--- src/rtl/dypat_pkg.sv ---
// Shared definitions for the dynamic pattern detector link: the generator
// state encoding and the default widths used by dypat and its benches.
package dypat_pkg;

   typedef enum logic [1:0] {
      IDLE = 2'd0,
      SEND = 2'd1,
      GAP  = 2'd2,
      FIN  = 2'd3
   } state_t;

   localparam int DEFAULT_W  = 4;
   localparam int DEFAULT_CW = 8;
   localparam int DEFAULT_GW = 4;

endpackage

--- src/rtl/dypat_gen.sv ---
// Serial pattern generator: captures a W-bit pattern and sends it MSB-first
// reps times, with an optional idle gap between copies. All outputs registered.
module dypat_gen
   import dypat_pkg::*;
#(
   parameter int W  = DEFAULT_W,
   parameter int CW = DEFAULT_CW,
   parameter int GW = DEFAULT_GW
) (
   input  logic          clk,
   input  logic          rst,
   input  logic          start,
   input  logic [W-1:0]  pat,
   input  logic [CW-1:0] reps,
   input  logic [GW-1:0] gap,
   output logic          busy,
   output logic          out,
   output logic          valid,
   output logic          done,
   output logic [CW-1:0] sent
);

   localparam int IW = (W > 1) ? $clog2(W) : 1;
   localparam logic [IW-1:0] IDX_MSB = IW'(W - 1);

   state_t        state_q, state_d;
   logic [IW-1:0] idx_q, idx_d;
   logic [GW-1:0] gapCnt_q, gapCnt_d;
   logic [W-1:0]  pat_q, pat_d;
   logic [CW-1:0] reps_q, reps_d;
   logic [GW-1:0] gapLen_q, gapLen_d;
   logic [CW-1:0] sent_q, sent_d;
   logic          out_q, out_d;
   logic          valid_q, valid_d;
   logic          busy_q, busy_d;
   logic          done_q, done_d;
   logic [CW-1:0] sentInc;

   // Output registers are loaded with the value for the state being entered,
   // so idx_q always names the bit currently on out.
   always_comb begin
      state_d  = state_q;
      idx_d    = idx_q;
      gapCnt_d = gapCnt_q;
      pat_d    = pat_q;
      reps_d   = reps_q;
      gapLen_d = gapLen_q;
      sent_d   = sent_q;
      out_d    = 1'b0;
      valid_d  = 1'b0;
      busy_d   = 1'b1;
      done_d   = 1'b0;
      sentInc  = sent_q + 1'b1;

      case (state_q)
         IDLE: begin
            busy_d = 1'b0;
            if (start) begin
               pat_d    = pat;
               reps_d   = reps;
               gapLen_d = gap;
               idx_d    = IDX_MSB;
               gapCnt_d = '0;
               sent_d   = '0;
               busy_d   = 1'b1;
               if (reps == '0) begin
                  state_d = FIN;
                  done_d  = 1'b1;
               end else begin
                  state_d = SEND;
                  out_d   = pat[W-1];
                  valid_d = 1'b1;
               end
            end
         end

         SEND: begin
            if (idx_q != '0) begin
               idx_d   = idx_q - 1'b1;
               out_d   = pat_q[idx_d];
               valid_d = 1'b1;
            end else begin
               // sent never passes reps, so equality is the final-copy test
               sent_d = sentInc;
               if (sentInc == reps_q) begin
                  state_d = FIN;
                  done_d  = 1'b1;
               end else if (gapLen_q != '0) begin
                  state_d  = GAP;
                  gapCnt_d = gapLen_q - 1'b1;
               end else begin
                  idx_d   = IDX_MSB;
                  out_d   = pat_q[W-1];
                  valid_d = 1'b1;
               end
            end
         end

         GAP: begin
            if (gapCnt_q == '0) begin
               state_d = SEND;
               idx_d   = IDX_MSB;
               out_d   = pat_q[W-1];
               valid_d = 1'b1;
            end else begin
               gapCnt_d = gapCnt_q - 1'b1;
            end
         end

         FIN: begin
            state_d = IDLE;
            busy_d  = 1'b0;
         end

         default: begin
            state_d = IDLE;
            busy_d  = 1'b0;
         end
      endcase
   end

   always_ff @(posedge clk or posedge rst) begin
      if (rst) begin
         state_q  <= IDLE;
         idx_q    <= '0;
         gapCnt_q <= '0;
         pat_q    <= '0;
         reps_q   <= '0;
         gapLen_q <= '0;
         sent_q   <= '0;
         out_q    <= 1'b0;
         valid_q  <= 1'b0;
         busy_q   <= 1'b0;
         done_q   <= 1'b0;
      end else begin
         state_q  <= state_d;
         idx_q    <= idx_d;
         gapCnt_q <= gapCnt_d;
         pat_q    <= pat_d;
         reps_q   <= reps_d;
         gapLen_q <= gapLen_d;
         sent_q   <= sent_d;
         out_q    <= out_d;
         valid_q  <= valid_d;
         busy_q   <= busy_d;
         done_q   <= done_d;
      end
   end

   assign busy  = busy_q;
   assign out   = out_q;
   assign valid = valid_q;
   assign done  = done_q;
   assign sent  = sent_q;

endmodule

--- config.mk ---
export PLATFORM = asap7
export DESIGN_NAME = dypat_gen
export DESIGN_NICKNAME = d
export VERILOG_FILES = /design/src/rtl/dypat_pkg.sv /design/src/rtl/dypat_gen.sv
export SDC_FILE = /design/constraint.sdc
export NUM_CORES = 1
export LEC_CHECK = 0
export ABC_AREA = 1
export ABC_CLOCK_PERIOD_IN_PS = 666
export BUFFER_PORTS_ARGS = -buffer_cell BUFx2_ASAP7_75t_R
export CAP_MARGIN = 20
export CORE_UTILIZATION = 60
export CORNER = TC
export DETAILED_ROUTE_END_ITERATION = 8
export HOLD_SLACK_MARGIN = 6.0
export PLACE_DENSITY = 0.87
export RECOVER_POWER = 50
export SLEW_MARGIN = 20
export SYNTH_ARGS = -nofsm -noshare
export SYNTH_HDL_FRONTEND = slang
export SYNTH_SLANG_ARGS = --single-unit
--- constraint.sdc ---
# times in ps, capacitances in fF
create_clock -name clk -period 666 [get_ports clk]
set_input_delay 99.9 -clock clk [delete_from_list [all_inputs] [get_ports clk]]
set_output_delay 99.9 -clock clk [all_outputs]
set_load 0.5 [all_outputs]
**After elaboration in Yosys (flattened, before gate mapping)**

Index checks and enable logic that the tools add are counted.

- $add $sub $neg: 4
- Order comparisons: 1
- Equal/unequal tests: 13
- Mux-type cells: 45
- Reduce and logical (&&, ||, !) cells: 12

Operator list:

| operator | count |
|---|---|
| two-way mux 2 bit | 11 |
| two-way mux 4 bit | 5 |
| two-way mux 1 bit | 18 |
| two-way mux 8 bit | 2 |
| one-hot mux 8 bit (2 select lines) | 1 |
| inequality test 2 bit, second input constant | 6 |
| one-hot mux 4 bit (3 select lines) | 1 |
| inequality test 3 bit, second input constant | 3 |
| adder 8 x 1 -> 8 bit, second input constant | 1 |
| equality test 8 bit | 1 |
| zero test 8 bit | 1 |
| one-hot mux 2 bit (4 select lines) | 1 |
| subtractor 4 x 1 -> 4 bit, second input constant | 2 |
| one-hot mux 1 bit (3 select lines) | 2 |
| one-hot mux 2 bit (3 select lines) | 1 |
| AND reduction 6 bit | 1 |
| AND reduction 5 bit | 1 |
| equality test 2 bit, second input constant | 2 |
| zero test 4 bit | 1 |
| one-hot mux 1 bit (2 select lines) | 2 |
| AND reduction 4 bit | 1 |
| nonzero test 2 bit | 2 |
| nonzero test 4 bit | 1 |
| < comparator 2 x 3 -> 1 bit, second input constant | 1 |
| other kinds (7) | 7 |

- Register bits: 36
- Input port bits: 19
- Output and inout bits: 12

**Logic depth before layout (Yosys ltp)**

Gate-level depths: netlist of run 1.

- Depth in word-level cells: 5
- Gate-level depth with buffers: 12
- Gate-level depth less buffers: 11

**Least setup slack after synthesis of run 1**

OpenSTA, ideal clock, no wires.

- Kind: flip-flop to flip-flop
- Start point: register sent_q[2], in the netlist sent[2]
- End point: register gapCnt_q[0]
- Arrival time: 298.3 ps
- Required time: 643.5 ps
- Path slack: 345.1 ps
- Stages on the path, launching flop included: 11
- Path through: DFFASRHQNx1 NOR2x1 NAND2x2 INVx2 NOR2x1 XOR2x2 NAND3x1 NOR3x1 AOI21x1 NAND2x1 NAND2x1

- Longest elaborated chain between the ends: 4

RTL lines:

| element | RTL line | RTL |
|---|---|---|
| start, declared | dypat_gen.sv:32 | `logic [CW-1:0] sent_q, sent_d;` |
| start signal, assigned | dypat_gen.sv:142 | `sent_q <= sent_d;` |
| adder 8 x 1 -> 8 bit | dypat_gen.sv:53 | `sentInc = sent_q + 1'b1;` |
| equality test 8 bit | dypat_gen.sv:85 | `if (sentInc == reps_q) begin` |
| inequality test 2 bit (no line) | - |  |
| AND reduction 6 bit (no line) | - |  |
| end signal, assigned | dypat_gen.sv:138 | `gapCnt_q <= gapCnt_d;` |
| end, declared | dypat_gen.sv:28 | `logic [GW-1:0] gapCnt_q, gapCnt_d;` |

No other way between the ends.
A chain may end at the register's enable or synchronous reset.

**Final worst setup path of run 1**

- Start point: register state_q[0]
- End point: register sent_q[5], in the netlist sent[5]

- Longest elaborated chain between the ends: 3
- Elaborated cells between the ends (all ways): 7
- Classes of those cells: 3 x eq/ne; 1 x mux; 3 x reduce/logical

RTL lines:

| element | RTL line | RTL |
|---|---|---|
| start, declared | dypat_gen.sv:26 | `state_t state_q, state_d;` |
| start signal, assigned | dypat_gen.sv:136 | `state_q <= state_d;` |
| equality test 2 x 1 -> 1 bit or zero test 2 bit (tied branches) | dypat_gen.sv:55 | `case (state_q)` |
| inequality test 2 bit (no line) or nonzero test 2 bit (tied branches) | - |  |
| AND reduction 3 bit (no line) | - |  |

Several ways; a longest one is shown, not always the timed one.

==> results of run 1 <==
-- per-stage QoR --
step	std cells	setup slack, ps
after global routing	398	240
after floorplan	313	345
after detailed placement	391	257
final	398	265
after CTS	398	266
after global placement	391	262
-- layout make-up --
type	instances	area (um2)	area share [%]
Clock buffer	7	0.714	1.73
Sequential cell	36	13.6	33.0
Tap cell	56	1.63	3.95
Tie cell	36	1.57	3.80
Multi-Input combinational cell	180	19.2	46.4
Inverter	52	2.38	5.74
Timing Repair Buffer	31	2.26	5.46
-- worst max-delay path: cells and delay by family, from the launching register on --
kind	cells	cell delay, ps
DFF	1	79
AOI/OAI and AO/OA	1	49
and+or+nand+nor	2	132
buffers and inverters	2	132
-- registers in the layout (all words and copies together), names as in the netlist --
register and cells:
state_q 2, gapCnt_q 4, pat_q 4, done 1
idx_q 2, sent 8, out 1, valid 1
busy 1, gapLen_q 4, reps_q 8
-- cells in the mapped netlist --
cell         count
OR2x2            1
DFFASRHQNx1     36
AND3x1           4
NOR3x1           4
OA21x2           3
AND2x2          19
OAI21x1         18
AO22x1           2
TIEHIx1          1
OR3x1            4
NOR2x2           6
BUFx2            5
AO21x1          23
NOR2x1          27
OR4x1            3
XOR2x2           6
INVx4            1
XOR2x1           1
NAND2x2          3
NAND2x1         23
AND4x1           2
INVx2            4
OA211x2          2
AO32x1           7
AO211x2          1
INVx1           47
NAND3x1          8
BUFx6f           2
BUFx4f           1
AOI21x1         13
BUFx3            1
-- worst max path at each step --
stage	to	slack [ps]	startpoint
floorplan	gapCnt_q[0]$_DFFE_PP0P_	345	sent[2]$_DFFE_PP0P_
global placement	sent[7]$_DFFE_PP0P_	262	start
detailed placement	sent[4]$_DFFE_PP0P_	257	start
CTS	sent[4]$_DFFE_PP0P_	266	state_q[0]$_DFFE_PP0P_
global route	sent[2]$_DFFE_PP0P_	240	state_q[0]$_DFFE_PP0P_
finish	sent[5]$_DFFE_PP0P_	265	state_q[0]$_DFFE_PP0P_
-- layer usage --
layer	part of all wire, %	wire, um
M4	12	70
M7	0	0
M3	49	292
M5	2.9	17
M2	36	213
M6	0	0
-- cells by family after synthesis --
logic type / after synthesis / synth area share, %
AO/OA/AOI/OAI: 69 / 20.7
XOR/XNOR: 7 / 3.15
buffers and inverters: 61 / 8.96
flip-flops: 36 / 37.8
other: 1 / 0.121
AND/OR/NAND/NOR: 104 / 29.3
-- report_power, final --
part	total (mW)	internal (mW)	switching, mW
sequential	0.116	0.0912	0.0248
combinational	0.211	0.0947	0.116
clock	0.0380	0.0177	0.0203
total	0.365	0.204	0.162
-- layout by cell type (no fill, tap or decap) --
cell,instances
AND2x2,19
AND3x1,4
AND4x1,2
AO211x2,1
AO21x1,23
AO22x1,2
AO32x1,7
AOI21x1,13
BUFx2,36
BUFx8,2
DFFASRHQNx1,36
INVx1,47
INVx2,4
INVx4,1
NAND2x1,23
NAND2x2,3
NAND3x1,8
NOR2x1,27
NOR2x2,6
NOR3x1,4
OA211x2,2
OA21x2,3
OAI21x1,18
OR2x2,1
OR3x1,4
OR4x1,3
TIEHIx1,36
XOR2x1,1
XOR2x2,6
==> metrics.md, run 1 <==
| Metric | Value |
|---|---|
| Die W | 9.76 um |
| Initial DRC count | 86 |
| Reg-to-reg endpoint | sent[5]$_DFFE_PP0P_ |
| Max-cap viol count | 0 |
| Cell with the most instances on the worst path | INVx1 |
| Vias in the first global route | 2,243 |
| CP Launch Type | register |
| Hold buffers post-CTS | 0 |
| CTS buffer count | 5 |
| Net total in the final layout | 361 |
| DRC viols | 0 |
| #FFs+latches synth | 36 |
| Synth top area cells | DFFASRHQNx1 38%, NOR2x1 6.5%, OAI21x1 5.8% |
| Final Hold Fails | 0 |
| Mapped Cells | around 280 |
| Global routing's busiest layer | M2 |
| Hold Path Sink | pat_q[1]$_DFFE_PP0P_ |
| Via count | about 2,400 |
| CTS max path bufs | 2 |
| CTS tree | built |
| Hold crit path type | in -> reg |
| Worst reg2reg setup slack | 265 ps |
| Worst skew pair latency | 52 ps |
| RSZ-0062 raised after global routing | false |
| Power, Total | ~0.37 mW |
| DRT Wirelength | 593 um |
| Post-route cell area | 41.4 um2 |
| Syn_area_per_cell | about 0.13 um2 |
| Power per cell area | 8820 nW/um2 |
| Max-slew violations | 0 |
| Largest net degree at the start of global routing | 37 |
| Hold_sp | pat[1] |
| Drt first pass iters | 3 |
| Vias per cell | 6.15 |
| Setup crit end kind | register |
| Top-area cell type share of the netlist area | between 30% and 40% |
| Core Rows | 28 |
| Antenna diodes | 0 |
| Hold Path Depth | 2 |
| Worst-path cell chain | INVx1 -> OR3x1 -> INVx1 -> NOR2x1 -> AO32x1 |
| R2r startpoint | state_q[0]$_DFFE_PP0P_ |
| Clock H-tree levels | 2 |
| Pleak | 26.4 nW |
| Core area | 58.4 um2 |
| Worst-Margin Slew | about 170 ps |
| Layout cell share with drive strength beyond 1 | 24.6% |
| DR WL/cell | ~1.5 um |
| Post-synthesis sequential area ratio | 37.8% |
| Post-CTS Setup Repair Bufs | 0 |
| Clock Sinks | 36 |
| Tcrit/Tclk final | between 60% and 70% |
| Maximum VDD drop | 1990 uV |
| Fin Hold WS | 62.8 ps |
| M4 Use GR | under 10% |
| Yosys warning count | 1 |
| Clk slew on worst S/H paths | 33 ps |
| Final setup fails | 0 |
| Max Freq | approximately 2500 MHz |
| Placed instance area | 40.7 um2 |
| Worst clock skew | 5.81 ps |
| Global Route M2 Usage | 18.7% |
| I/O Pins | 31 |
| GRT M3 Usage | 15.4% |
| Largest stage delay, worst path | 101 ps |
| Die area | roughly 95 um2 |
| Critical path's slowest cell | INVx1 |
| Period minus WS final | 401 ps |
| Setup TNS | 0 ps |
| Routability cong. | 0.557 |
| Normalized max-slew margin | a little under half |
| WP data required | slightly above 700 ps |
| HPWL Detailed | 476 um |
| Synthesized cell area | 36.1 um2 |
| Die Span Y | 9.76 um |
| IO buf count | 30 |
| Distinct cells, synth | 31 |
| Root Driver | BUFx2 |
| Initial Utilization | roughly three fifths |
| Worst-path fanout max | 23 |
| Crit Path Category | reg -> reg |
| Post-layout util | 70.9% |
| Global-route wire length before repair | 984 um |
| P&R area growth vs syn | 14.6% |
| Post-DRT Antenna Nets | 0 |
| Area leader, netlist | DFFASRHQNx1 |
| Post-CTS Resized | 0 |
| Cell count of the worst reg-to-reg path | 5 |
| GRT Overall Usage | 7.90% |
| Worst EP arrival | 449 ps |
| Overflow after GRT | 0 |
| Fillers | ~340 |
| Status | complete, no violations |
(Power assumes the default switching activity.)
==> inputs of run 2 (changes only) <==
ABC_AREA = 0   (was 1)
ABC_CLOCK_PERIOD_IN_PS = 370   (was 666)
CORE_UTILIZATION = 58   (was 60)
PLACE_DENSITY = 0.85   (was 0.87)
clock period = 370 ps   (was 666 ps; I/O delays follow)
==> run 2 against run 1 <==
Effect of this change:
- count of clock-buffer cells in the layout stayed put
- clock skew is 0.74 ps higher
- clock power is 76% higher
- critical path type unchanged
- first-iteration DRC count decreased by 37%
==> metrics.md, run 2 <==
| Metric | Value |
|---|---|
| Post-route cell area | 37.6 um2 (-9.1%) |
| Die area | 88.5 um2 (-7.1%) |
| Worst clock skew | 6.55 ps (+0.743 ps) |
| Synthesized cell area | 31.8 um2 (-12%) |
| Mapped Cells | 226 (-19%) |
| CTS buffer count | 5 (unchanged) |
| Setup crit end kind | register |
| Distinct cells, synth | 32 (+3.2%) |
| Placed instance area | 36.9 um2 (-9.2%) |
| Post-synthesis sequential area ratio | 42.9% (+5.1 points) |
| WP data required | 405 ps (-308 ps) |
| Worst reg2reg setup slack | 30 ps (-235 ps) |
| Initial Utilization | 59.4% (-2.4 points) |
| Yosys warning count | 1 (unchanged) |
| Hold_sp | pat[1] |
| Max-cap viol count | 0 (unchanged) |
| Crit path buf inv count | 0 (-2) |
| Layout cell share with drive strength beyond 1 | 35.8% (+11 points) |
| Cell count of the worst reg-to-reg path | 7 (+2) |
| Worst EP arrival | 376 ps (-73 ps) |
| Antenna diodes | 0 (unchanged) |
| Worst skew pair latency | 54 ps (+2 ps) |
| Hold crit path type | in -> reg |
| RSZ-0062 raised after global routing | false |
| Max Freq | 2940 MHz (+18%) |
| GRT Overall Usage | 8.17% (+0.27 points) |
| Synth top area cells | DFFASRHQNx1 43%, OA21x2 8.0%, NAND2x1 7.1% |
| I/O Pins | 31 (unchanged) |
| Worst-path cell chain | OR5x1 -> OR2x6 -> XNOR2x1 -> OR3x1 -> OAI21x1 -> AO221x1 -> OA21x2 |
| Post-CTS Setup Repair Bufs | 0 (unchanged) |
| Syn_area_per_cell | 0.141 um2 (+8.4%) |
| #FFs+latches synth | 36 (unchanged) |
| Reg-to-reg endpoint | gapCnt_q[0]$_DFFE_PP0P_ |
| P&R area growth vs syn | 18.2% |
| Vias per cell | 6.37 (+3.5%) |
| Post-DRT Antenna Nets | 0 (unchanged) |
| Initial DRC count | 54 (-37%) |
| R2r startpoint | sent[2]$_DFFE_PP0P_ |
| Critical path's slowest cell | OR5x1 |
| Crit Path Category | reg -> reg |
| Status | complete, no violations |
| Worst-Margin Slew | 143 ps (-29.4 ps) |
| Power per cell area | 15,700 nW/um2 (+78%) |
| Normalized max-slew margin | 55.3% (+9.2 points) |
| IO buf count | 30 (unchanged) |
| Cell with the most instances after synthesis | DFFASRHQNx1 |
| Synth Flop Type | DFFASRHQNx1 |
| DRC viols | 0 (unchanged) |
| Top delay family on crit path | simple AND/OR/NAND/NOR gates |
| Core Rows | 27 (-3.6%) |
| Core area | 53.5 um2 (-8.3%) |
| Commonest non-fill, non-tap cell in the layout | BUFx2 |
| CP Launch Type | register |
| HPWL Detailed | 437 um (-8.3%) |
| Clock Sinks | 36 (unchanged) |
| DR WL/cell | 1.59 um (+6.4%) |
| Largest net degree at the start of global routing | 32 (-14%) |
| Most frequent cells in the layout | 37 x BUFx2, 36 x DFFASRHQNx1, 36 x TIEHIx1, 26 x NAND2x1, 25 x OA21x2 |
| Post-CTS Resized | 0 (unchanged) |
| Hold Path Depth | 2 (unchanged) |
| Setup TNS | 0 ps (unchanged) |
| Net total in the final layout | 314 (-13%) |
| Drt first pass iters | 2 (-1) |
| Die Span Y | 9.41 um (-3.6%) |
| Tcrit/Tclk final | 92.0% (+32 points) |
| Final Hold Fails | 0 (unchanged) |
| Largest stage delay, worst path | 73 ps (-28 ps) |
| Hold Path Sink | pat_q[1]$_DFFE_PP0P_ |
| Clk slew on worst S/H paths | 35 ps (+2 ps) |
| Via count | 2,228 (-9.0%) |
| Maximum VDD drop | 2970 uV (+49%) |
| Async S/R FF share, synth | 100% (unchanged) |
| Vias in the first global route | 2,125 (-5.3%) |
| Commonest cells post-synth | 36 x DFFASRHQNx1, 26 x NAND2x1, 25 x OA21x2 |
| Max-slew violations | 0 (unchanged) |
| CTS tree | built |
| DRT Wirelength | 555 um (-6.4%) |
| CTS max path bufs | 2 (unchanged) |
| Hold buffers post-CTS | 0 (unchanged) |
| Overflow after GRT | 0 (unchanged) |
| Die W | 9.41 um (-3.6%) |
| Global-route wire length before repair | 920 um (-6.5%) |
| Area leader, netlist | DFFASRHQNx1 |
| Pleak | 26.3 nW (-0.48%) |
| Worst-path fanout max | 6 (-74%) |
| Clock H-tree levels | 2 (unchanged) |
| Period minus WS final | 340 ps (-60.9 ps) |
| Top-area cell type share of the netlist area | 42.9% (+5.1 points) |
| Routability cong. | 0.555 (-0.43%) |
| Final setup fails | 0 (unchanged) |
| Root Driver | BUFx2 |
==> run 2: logic make-up (layout without fill, tap and decap cells) <==
logic type / Yosys count / count (layout) / share of synthesized area (%)
AND/OR/NAND/NOR: 79 / 79 / 23.2
AO/OA/AOI/OAI: 60 / 60 / 20.0
flip-flops: 36 / 36 / 42.9
buffers and inverters: 35 / 70 / 6.10
XOR/XNOR: 15 / 15 / 7.61
other: 1 / 36 / 0.137
==> run 2: metal layers <==
| metal | vias up | global-route usage (%) | wire, um |
|---|---|---|---|
| M2 | 1224 | 18.1 | 208 |
| M1 | 870 | - | - |
| M7 | - | 0 | 0 |
| M6 | 0 | 0 | 0 |
| M5 | 0 | 3.07 | 22 |
| M3 | 113 | 16.0 | 272 |
| M4 | 21 | 2.79 | 51 |
==> run 2: report_power, final <==
group | internal [mW] | switching (mW) | leakage, nW
sequential | 0.172 | 0.0466 | 6.30
clock | 0.0287 | 0.0381 | 0.793
combinational | 0.171 | 0.135 | 19.2
total | 0.372 | 0.220 | 26.3
==> run 2: area by class of cell <==
cell class              count  area (um2)
well taps                  54        1.57
flip-flops and latches     36        13.6
tie cells                  36        1.57
multi-input cells         154        16.2
clock inverters             1      0.0729
repair buffers             38        2.87
clock buffers               7       0.642
fillers                   305        15.9
inverters                  24        1.05
==> run 2: per-stage QoR <==
| stage | util, % | power (mW) | hold WS [ps] | instances | worst slack, ps |
|---|---|---|---|---|---|
| 2_1_floorplan | - | 0.487 | 54.5 | 261 | 41.5 |
| 3_3_place_gp | 69.0 | 0.523 | 59.2 | 342 | 48.9 |
| 3_5_place_dp | 69.0 | 0.527 | 58.7 | 342 | 41.5 |
| 4_1_cts | 70.3 | 0.592 | 17.6 | 350 | 31.6 |
| 5_1_grt | 70.3 | 0.612 | 14.0 | 350 | 24.6 |
| 6_report | 70.3 | 0.592 | 18.4 | 350 | 29.7 |
==> run 2: worst max-delay path by stage <==
| stage | startpoint | endpoint | slack, ps | cells after the start |
|---|---|---|---|---|
| 2_1_floorplan | sent[2]$_DFFE_PP0P_ | valid$_DFF_PP0_ | 42 | 8 |
| 3_3_place_gp | sent[3]$_DFFE_PP0P_ | gapCnt_q[0]$_DFFE_PP0P_ | 49 | 7 |
| 3_5_place_dp | sent[2]$_DFFE_PP0P_ | gapCnt_q[0]$_DFFE_PP0P_ | 41 | 7 |
| 4_1_cts | sent[2]$_DFFE_PP0P_ | gapCnt_q[0]$_DFFE_PP0P_ | 32 | 7 |
| 5_1_grt | sent[2]$_DFFE_PP0P_ | gapCnt_q[0]$_DFFE_PP0P_ | 25 | 7 |
| 6_report | sent[2]$_DFFE_PP0P_ | gapCnt_q[0]$_DFFE_PP0P_ | 30 | 7 |
